$ cat src/rtl/mux8way_arbiter.sv
// mux8way_arbiter
// Eight-source to one-sink registered merge stage. Each cycle one valid
// source is granted, its word is captured into a single output register,
// and the winning index is reported on out_sel (same 3-bit encoding the
// 8-way demultiplexer consumes). Sustains one word per cycle.
//
// Build option:
//   MUX8WAY_FIXED_PRIO_EN defined   -> fixed priority, lowest index wins,
//                                      no rotation pointer.
//   MUX8WAY_FIXED_PRIO_EN undefined -> round-robin starting after the
//                                      last granted source.
//
// Ports:
//   clk        in   rising-edge clock
//   reset      in   asynchronous active-high reset
//   in_valid   in   [7:0] per-source valid
//   in_data    in   [8*WIDTH-1:0] source i at [i*WIDTH +: WIDTH]
//   in_ready   out  [7:0] per-source accept, at most one bit set
//   out_valid  out  output register holds a word
//   out_data   out  [WIDTH-1:0] registered word
//   out_sel    out  [2:0] index of the source that produced out_data
//   out_ready  in   consumer accepts the word

module mux8way_arbiter #(
  parameter int WIDTH = 16
) (
  input  logic               clk,
  input  logic               reset,
  input  logic [7:0]         in_valid,
  input  logic [8*WIDTH-1:0] in_data,
  output logic [7:0]         in_ready,
  output logic               out_valid,
  output logic [WIDTH-1:0]   out_data,
  output logic [2:0]         out_sel,
  input  logic               out_ready
);

  logic [WIDTH-1:0] words [8];
  logic             can_load;
  logic             found;
  logic [2:0]       grant_idx;
  logic             src_xfer;

  for (genvar i = 0; i < 8; i++) begin : g_unpack
    assign words[i] = in_data[i*WIDTH +: WIDTH];
  end

  assign can_load = ~out_valid | out_ready;

`ifdef MUX8WAY_FIXED_PRIO_EN

  // Scan from the top down so the lowest valid index is the last to write.
  always_comb begin
    found     = 1'b0;
    grant_idx = 3'd0;
    for (int k = 7; k >= 0; k--) begin
      if (in_valid[k]) begin
        found     = 1'b1;
        grant_idx = 3'(k);
      end
    end
  end

`else

  logic [2:0] ptr;

  // Search ptr+1, ptr+2, ... wrapping; ptr itself is examined last
  // (k = 8 wraps to offset 0), so a lone requester is always served.
  always_comb begin
    logic [2:0] idx;
    found     = 1'b0;
    grant_idx = 3'd0;
    idx       = 3'd0;
    for (int k = 1; k <= 8; k++) begin
      idx = ptr + 3'(k);
      if (!found && in_valid[idx]) begin
        found     = 1'b1;
        grant_idx = idx;
      end
    end
  end

  // Reset value 7 makes the first search begin at source 0.
  always_ff @(posedge clk or posedge reset) begin
    if (reset) begin
      ptr <= 3'd7;
    end else if (src_xfer) begin
      ptr <= grant_idx;
    end
  end

`endif

  // Grant depends only on valids and out_ready, never on data.
  // Gated by reset so nothing is offered while the stage is held in reset.
  always_comb begin
    in_ready = 8'b0;
    if (!reset && can_load && found) begin
      in_ready = 8'b1 << grant_idx;
    end
  end

  assign src_xfer = |in_ready;

  always_ff @(posedge clk or posedge reset) begin
    if (reset) begin
      out_valid <= 1'b0;
      out_data  <= '0;
      out_sel   <= 3'd0;
    end else if (src_xfer) begin
      // Also covers a simultaneous drain: overwrite without a bubble.
      out_valid <= 1'b1;
      out_data  <= words[grant_idx];
      out_sel   <= grant_idx;
    end else if (out_valid && out_ready) begin
      out_valid <= 1'b0;
    end
  end

endmodule

$ cat config.mk
export PLATFORM = asap7
export DESIGN_NAME = mux8way_arbiter
export DESIGN_NICKNAME = d
export VERILOG_FILES = /design/src/rtl/mux8way_arbiter.sv
export SDC_FILE = /design/constraint.sdc
export NUM_CORES = 1
export LEC_CHECK = 0
export BUFFER_PORTS_ARGS = -buffer_cell BUFx2_ASAP7_75t_R
export CAP_MARGIN = 20
export CORE_MARGIN = 1
export CORE_UTILIZATION = 36
export CORNER = TC
export CTS_CLUSTER_DIAMETER = 25
export DETAILED_ROUTE_END_ITERATION = 6
export HOLD_SLACK_MARGIN = 12.0
export PLACE_DENSITY = 0.72
export SLEW_MARGIN = 20
export SYNTH_ARGS = -nofsm -noshare
export SYNTH_HDL_FRONTEND = slang
export SYNTH_SLANG_ARGS = --single-unit
$ cat constraint.sdc
# times in ps, capacitances in fF
create_clock -name clk -period 698 [get_ports clk]
set_input_delay 139.6 -clock clk [delete_from_list [all_inputs] [get_ports clk]]
set_output_delay 139.6 -clock clk [all_outputs]
set_load 0.5 [all_outputs]
==> metrics.md, run 1 <==
| Metric | Value |
|---|---|
| Post-synthesis cell area | between 40 and 50 um^2 |
| Peak Freq | 1.48 GHz |
| Worst EP required | ~560 ps |
| Syn Inst Count | 408 |
| Drt drc | 0 |
| M2 wire length | 502 um |
| Die outline height | 13.3 um |
| Antenna-violating nets left | 0 |
| Initial DRC Count | 119 |
| CTS Buf Count | 3 |
| CTS clock-pin slew for the worst setup and hold paths | 26 ps |
| GPL Wtd Cong | 0.537 |
| M3 usage | 0.185 |
| Most frequent cells after synthesis | AO21x1, OR3x1, AND2x2, AND3x1, INVx1 |
| Synthesis Warnings | 1 |
| Top-count cell post-synth | AO21x1 |
| GR Util M4 | 0.0239 |
| First drt pass iteration count | 3 |
| Final setup fails | 0 |
| Synth async-reset ratio | 1.00 |
| Clock latency on the worst-skew pair | about 54 ps |
| Core area | ~120 um^2 |
| Worst Tran Pin Value | 215 ps |
| Ports | 167 |
| HPWL Detailed | 1180 um |
| IO Port Bufs | around 170 |
| Max-cap check violation count | 0 |
| Setup WS post-layout | around 21 ps |
| Crit-path max FO | 16 |
| First-pass GRT wire length | around 2200 um |
| Syn_area_per_cell | about 0.11 um^2 |
| Crit end category | output port |
| Routed wire length on M4 | ~190 um |
| Period utilization | 0.970 |
| Post-DR vias/cell | 7.32 |
| Setup crit start | ptr[0] |
| Status | finished, final reports clean |
| Grt peak-use layer | M2 |
| Top-area cell type share of the netlist area | 0.190 |
| Largest net degree at the start of global routing | 33 |
| Initial core utilization | 0.369 |
| Crit Path Class | flop to output port |
| Min-delay worst type | flop to flop |
| M2 Track Usage GR | 0.215 |
| Fraction of layout cells with a size suffix above 1 | 0.462 |
| Post-Route WL | 1460 um |
| Fin. max-slew vios | 0 |
| Antenna diodes | 0 |
| Final hold vios | 0 |
| Via count | 4847 |
| RSZ-0062 raised after global routing | no |
| Minimum clock period | between 600 and 700 ps |
| Clk root buf | BUFx4 |
| Hold Path Origin | out_sel[0] |
| Cell variety after synth | 35 |
| Hold_buf cts | 0 |
| WL M3 | 649 um |
| CTS max path bufs | 2 |
| Total grt overflow | 0 |
| Die area | between 150 and 200 um^2 |
| Reg2Reg Launch Point | ptr[0] |
| Sequential share of the synthesized area | 0.190 |
| Vias in the first global route | between 4k and 5k |
| Synth area leader | DFFASRHQNx1 |
| Chip width | 13.3 um |
| Tot GR Track Use | 0.0960 |
| WL/cell | about 2.2 um |
| Top post-synthesis cells by area | DFFASRHQNx1, AO21x1, OR3x1 |
| Worst rel slew slack | 0.328 |
| FP Rows | 41 |
| TritonCTS Sinks | 23 |
| # nets final | just over 700 |
| CTS tree | done |
| Startpoint Class | flop |
| Dpl ws | between 20 and 30 ps |
| Primary FF master, synth | DFFASRHQNx1 |
| Area grow syn2layout | 31.3% |
| Layout Skew | approximately 3.4 ps |
| CTS HTree Levels | 1 |
| Seq cells post-synth | 23 |
| CP Data Arrival Time | 537 ps |
[cell families after synthesis]
group,count (synthesis),share of synthesized area
flip-flops,23,0.190
buffers and inverters,66,0.0963
XOR/XNOR,7,0.0245
other,1,0.000953
AO/OA/AOI/OAI,162,0.388
AND/OR/NAND/NOR,149,0.301
[worst paths after layout]
kind	to	cells past startpoint	slack [ps]
worst max-delay path	in_ready[7]	11	21
worst min-delay path	out_sel[0]	1	58
worst max register to register	out_data[10]	12	134
worst min register to register	out_sel[0]	1	58
max in group asynchronous	ptr[2]	2	467
min in group asynchronous	out_valid	2	141
[placed cells by master, fill, tap and decap left out, drive strengths merged, types with 3 or more instances in the layout]
master     netlist  routed
AND2            35      35
AND3            31      31
AND4             8       8
AO21            69      69
AO22            21      21
AO32            16      16
AOI21            7       7
AOI211           5       5
AOI22            4       4
BUF             36     186
DFFASRHQN       23      23
INV             30      30
NAND2           13      13
NOR2             6       6
NOR3             4       4
OA21             6       6
OA211           26      26
OAI21            3       3
OR3             47      47
TIEHI            1      23
XNOR2            5       5
[per-layer routing]
| layer | vias up | part of all wire |
|---|---|---|
| M7 | - | 0 |
| M6 | 2 | 0 |
| M5 | 4 | 0.083 |
| M4 | 104 | 0.13 |
| M3 | 433 | 0.44 |
| M2 | 2461 | 0.34 |
| M1 | 1843 | - |
[repair_timing]
action,in CTS,in global routing
hold endpoints to repair,0,0
pin swaps,0,1
resized for setup,0,4
endpoints found under the setup margin,7,8
setup buffers,0,1
[state kept, by name, indices dropped and copies added, names as in the netlist]
signal	count
ptr	3
out_sel	3
out_valid	1
out_data	16
[stage by stage]
stage | area [um^2] | hold slack, ps | utilization | setup TNS [ps] | instances
floorplan | 46.9 | 56.1 | - | 0 | 430
detailed placement | 59.6 | 59.0 | 0.479 | 0 | 657
finish | 60.2 | 58.2 | 0.485 | 0 | 662
CTS | 60.0 | 58.2 | 0.482 | -33.3 | 661
global route | 60.2 | 60.0 | 0.485 | 0 | 662
global placement | 59.6 | 58.1 | 0.479 | 0 | 657
[layout make-up]
type	instances	area, um^2
fillers	682	64.1
multi-input cells	318	32.9
repair buffers	182	13.6
flip-flops and latches	23	8.72
well taps	82	2.39
inverters	30	1.33
tie cells	23	1.01
clock buffers	4	0.379
[worst max-delay path: stages (launching register included)]
cell	delay [ps]
DFFASRHQNx1	86
BUFx3	44
NOR2x1	23
XNOR2x2	43
OR3x1	43
AND4x1	47
AND4x1	39
AND2x2	27
OR3x1	35
AOI21x1	39
AND3x1	32
BUFx2	18
Power of run 1 is left out: the tool's default activity adds up to more than one toggle a clock period on the data nets, which glitch-free logic cannot reach.
==> inputs of run 2 (changes only) <==
- CORE_UTILIZATION: 36 -> 53
- PLACE_DENSITY: 0.72 -> 0.95
- clock period: 698 -> 880 ps (I/O delays scaled with it)
==> run 2 against run 1 <==
  * Global-route usage increased by 3.5 points
  * Setup slack improved by 38 ps
  * Clock skew rose by 0.88 ps
  * Die area shrank 28%
  * Worst hold slack got worse by 1.6 ps
  * Register-to-register slack better by 110 ps
  * Via count rose by 2.6%
  * Utilization increased by 21 points
  * Sequential share of layout area grew 0.29 points
  * Cell area decreased by 2.0%
  * Critical endpoint is now in_ready[3]
==> metrics.md, run 2 (synthesized netlist as in run 1, its figures left out) <==
| Metric | Value |
|---|---|
| Die outline height | about 11 um |
| Die area | between 100 and 150 um^2 |
| Worst R2R Setup Slack | 243 ps |
| TritonCTS Sinks | 23 |
| Tot GR Track Use | 0.131 |
| Antenna diodes | 0 |
| Total grt overflow | 0 |
| Hold_buf cts | 0 |
| Minimum clock period | a little over 800 ps |
| CP Data Arrival Time | about 640 ps |
| Commonest cells after routing, fill and taps aside | BUFx2, AO21x1, OR3x1 |
| Post-Route WL | 1430 um |
| GPL Wtd Cong | around 0.56 |
| Ports | 167 |
| Commonest non-fill, non-tap cell in the layout | BUFx2 |
| FF-to-FF End | out_data[5] |
| Clk root buf | BUFx2 |
| Post-Route Utilization | 0.697 |
| Post-cts sizing count | 0 |
| First drt pass iteration count | 4 |
| Initial DRC Count | about 140 |
| M2 wire length | 366 um |
| Final setup fails | 0 |
| Period utilization | 0.933 |
| Top Registers | out_data: 16 flops, out_sel: 3 flops, ptr: 3 flops |
| Crit end category | output port |
| CTS HTree Levels | 1 |
| R2R cell count | 10 |
| Startpoint Class | flop |
| Crit-path max FO | 17 |
| Most flop-heavy register | out_data |
| Reg2Reg Launch Point | ptr[0] |
| Crit Path Class | flop to output port |
| Largest register FFs | 16 |
| CTS max path bufs | 2 |
| Cell Area, Placed | a little under 60 um^2 |
| Status | finished, final reports clean |
| Drt drc | 0 |
| Largest net degree at the start of global routing | 36 |
| Worst rel slew slack | 0.329 |
| CTS tree | done |
| Post-CTS setup buffer count | 0 |
| Chip width | between 10 and 15 um |
| Post-DR vias/cell | between 7 and 8 |
| Post-route setup TNS | 0 ps |
| Layout Skew | 4.29 ps |
| RSZ-0062 raised after global routing | no |
| Vias in the first global route | between 4k and 5k |
| Hold worst-path end | out_sel[1] |
| Worst Tran Pin Value | 215 ps |
| Worst EP required | ~700 ps |
| CTS Buf Count | 3 |
| Initial core utilization | 0.541 |
| Via count | about 5k |
| Design area | 59.1 um^2 |
| Fin. max-slew vios | 0 |
| Area grow syn2layout | 28.7% |
| Fraction of layout cells with a size suffix above 1 | 0.450 |
| WL/cell | around 2.2 um |
| FP Rows | 34 |
| Final hold vios | 0 |
| # nets final | just over 700 |
| Core area | roughly 85 um^2 |
| WHS Path Cells | 1 |
| HPWL Detailed | roughly 1200 um |
| Max-cap check violation count | 0 |
| Hold Path Origin | out_sel[1] |
| Routed wire length on M4 | 246 um |
| Min-delay worst type | flop to flop |
| Antenna-violating nets left | 0 |
| Clock latency on the worst-skew pair | 50 ps |
| First-pass GRT wire length | about 2100 um |
| Filler Cells Inserted | about 460 |
| WL M3 | around 720 um |
| IO Port Bufs | around 170 |
| CTS clock-pin slew for the worst setup and hold paths | around 41 ps |
| Peak Freq | roughly 1.2 GHz |
==> run 2: stage by stage <==
stage          setup WS (ps)  hold slack (ps)  instances
3_3_place_gp             121             58.3        637
3_5_place_dp             109             58.9        637
5_1_grt                 45.1             58.1        641
4_1_cts                 68.4             56.8        641
6_report                59.1             56.6        641
2_1_floorplan            224             56.1        430
==> run 2: final cells by class <==
type / count / area (um^2) / area share
clock buffer: 4 / 0.423 / 0.00716
inverter: 30 / 1.33 / 0.0225
multi-input combinational: 318 / 32.7 / 0.554
sequential: 23 / 8.72 / 0.148
tap: 68 / 1.98 / 0.0336
tie: 23 / 1.01 / 0.0170
timing repair buffer: 175 / 12.9 / 0.218
==> run 2: how the worst max path moves through the flow <==
stage	to	slack, ps	start	depth (start not counted)
5_1_grt	in_ready[3]	45	ptr[0]	9
3_5_place_dp	in_ready[3]	109	in_valid[2]	10
4_1_cts	in_ready[3]	68	ptr[0]	9
3_3_place_gp	in_ready[3]	121	in_valid[2]	10
2_1_floorplan	in_ready[2]	224	in_valid[1]	11
6_report	in_ready[3]	59	ptr[0]	9
==> run 2: worst max-delay path, stage by stage, from the launching register on <==
cell         delay, ps
DFFASRHQNx1        114
INVx1               63
OA211x2             64
OR3x1               43
AND4x1              49
AND4x1              39
AOI211x1            24
AND4x1              73
AND3x1              82
BUFx2               36
==> run 2: metal layers <==
| layer | vias to the layer above | share of wire | GRT usage |
|---|---|---|---|
| M7 | - | 0 | 0 |
| M6 | 0 | 0 | 0 |
| M5 | 0 | 0.071 | 0.0526 |
| M4 | 112 | 0.17 | 0.0334 |
| M3 | 536 | 0.50 | 0.284 |
| M2 | 2496 | 0.26 | 0.267 |
| M1 | 1829 | - | - |
Power of run 2 is left out for the same reason.
==> inputs of run 3 (changes only) <==
- CELL_PAD_IN_SITES_DETAIL_PLACEMENT: not set -> 0
- CELL_PAD_IN_SITES_GLOBAL_PLACEMENT: not set -> 1
- CORE_UTILIZATION: 53 -> 39
==> run 3 against run 2 <==
  * Worst hold slack gained 0.42 ps
  * Sequential cell count is the same
  * Setup slack gained 35 ps
  * Clock-buffer cell count shrank 1
  * Register-to-register slack gained 12 ps
  * First-iteration DRC count shrank 5.9%
  * Cell area grew 0.89%
  * Utilization shrank 17 points
  * Maximum frequency grew 4.4%
  * Global-route usage shrank 2.5 points
  * Routed wire length grew 6.1%
  * Critical path depth grew 2
==> metrics.md, run 3 (synthesized netlist as in run 1, its figures left out) <==
| Metric | Value |
|---|---|
| RSZ-0062 raised after global routing | no |
| GR Util M4 | 0.0326 |
| Vias in the first global route | 4539 |
| Clock latency on the worst-skew pair | ~55 ps |
| Core area | 114 um^2 |
| WL/cell | between 2 and 2.5 um |
| Design area | about 60 um^2 |
| # nets final | between 700 and 800 |
| Max-cap check violation count | 0 |
| Die outline height | around 13 um |
| Crit Path Class | flop to output port |
| Most flop-heavy register | out_data |
| CTS tree | done |
| HPWL Detailed | approximately 1200 um |
| Post-Route WL | 1520 um |
| Drt drc | 0 |
| Chip width | 12.8 um |
| Post-cts sizing count | 0 |
| First drt pass iteration count | 4 |
| Crit path max-delay family | simple AND/OR/NAND/NOR gates |
| Cell Area, Placed | about 60 um^2 |
| IO Port Bufs | around 170 |
| Hold_buf cts | 0 |
| Antenna-violating nets left | 0 |
| Worst R2R Setup Slack | around 250 ps |
| Crit-path cells | BUFx3 -> INVx1 -> OA211x2 -> OR3x1 -> AND4x1 -> NAND3x1 -> OR3x1 -> AND2x2 -> BUFx3 -> AND3x1 -> BUFx2 |
| Layout Skew | ~3.4 ps |
| Fraction of layout cells with a size suffix above 1 | 0.453 |
| CTS HTree Levels | 1 |
| Fin. max-slew vios | 0 |
| Crit-path max FO | 21 |
| Filler Cells Inserted | around 650 |
| Largest net degree at the start of global routing | 33 |
| Worst EP required | between 700 and 800 ps |
| Min-delay worst type | flop to flop |
| Status | finished, final reports clean |
| Area grow syn2layout | 29.8% |
| Period utilization | 0.893 |
| Top Registers | out_data: 16 flops, out_sel: 3 flops, ptr: 3 flops |
| FP Rows | 39 |
| Post-DR vias/cell | between 7 and 8 |
| CTS clock-pin slew for the worst setup and hold paths | ~29 ps |
| Slowest CP cell | OR3x1 |
| CTS max path bufs | 2 |
| Worst Tran Pin Value | between 200 and 250 ps |
| TritonCTS Sinks | 23 |
| Post-route setup TNS | 0 ps |
| Minimum clock period | ~800 ps |
| Startpoint Class | flop |
| Initial core utilization | 0.404 |
| Post-CTS setup buffer count | 0 |
| M2 Track Usage GR | 0.224 |
| CP max stage delay | approximately 71 ps |
| First-pass GRT wire length | 2270 um |
| Grt peak-use layer | M2 |
| Largest register FFs | 16 |
| Worst path bufs/invs | 4 |
| Final hold vios | 0 |
| CP Data Arrival Time | slightly above 600 ps |
| Total grt overflow | 0 |
| Final setup fails | 0 |
| Commonest non-fill, non-tap cell in the layout | BUFx2 |
| GPL Wtd Cong | 0.547 |
| M3 usage | 0.212 |
| CTS Buf Count | 3 |
| Via count | a little under 5k |
| Crit end category | output port |
| Tot GR Track Use | 0.106 |
| Ports | roughly 170 |
| Worst rel slew slack | 0.322 |
| Clk root buf | BUFx4 |
| Peak Freq | roughly 1.3 GHz |
| Commonest cells after routing, fill and taps aside | BUFx2, AO21x1, OR3x1 |
| Antenna diodes | 0 |
| Die area | ~170 um^2 |
| Initial DRC Count | around 130 |
[run 3: final timing paths]
kind	from	to	cells past startpoint
setup / recovery	ptr[0]	in_ready[6]	11
hold / removal	out_sel[0]	out_sel[0]	1
setup reg to reg	ptr[0]	out_data[12]	13
hold reg to reg	out_sel[0]	out_sel[0]	1
max in group asynchronous	reset	ptr[2]	2
min in group asynchronous	reset	out_valid	2
[run 3: routing by layer]
| layer | wire length [um] | vias to the layer above |
|---|---|---|
| M1 | - | 1835 |
| M2 | 484 | 2549 |
| M3 | 712 | 409 |
| M4 | 200 | 98 |
| M5 | 120 | 0 |
| M6 | 0 | 0 |
| M7 | 0 | - |
[run 3: metrics by stage]
| step | util | setup WS (ps) | instances | hold slack, ps |
|---|---|---|---|---|
| after floorplan | - | 224 | 430 | 56.1 |
| after global placement | 0.521 | 129 | 650 | 58.5 |
| after detailed placement | 0.521 | 122 | 650 | 58.5 |
| after CTS | 0.524 | 108 | 654 | 57.5 |
| after global routing | 0.524 | 77.9 | 654 | 58.5 |
| final | 0.524 | 93.9 | 654 | 57.1 |
[run 3: final cells by class]
type                            count  area, um^2  share of cell area
Inverter                           30        1.33              0.0223
Multi-Input combinational cell    318        32.7               0.549
Tie cell                           23        1.01              0.0169
Clock buffer                        3       0.306             0.00514
Sequential cell                    23        8.72               0.146
Tap cell                           78        2.27              0.0382
Clock inverter                      1      0.0875             0.00147
Timing Repair Buffer              178        13.2               0.221
Power of run 3 is left out for the same reason.
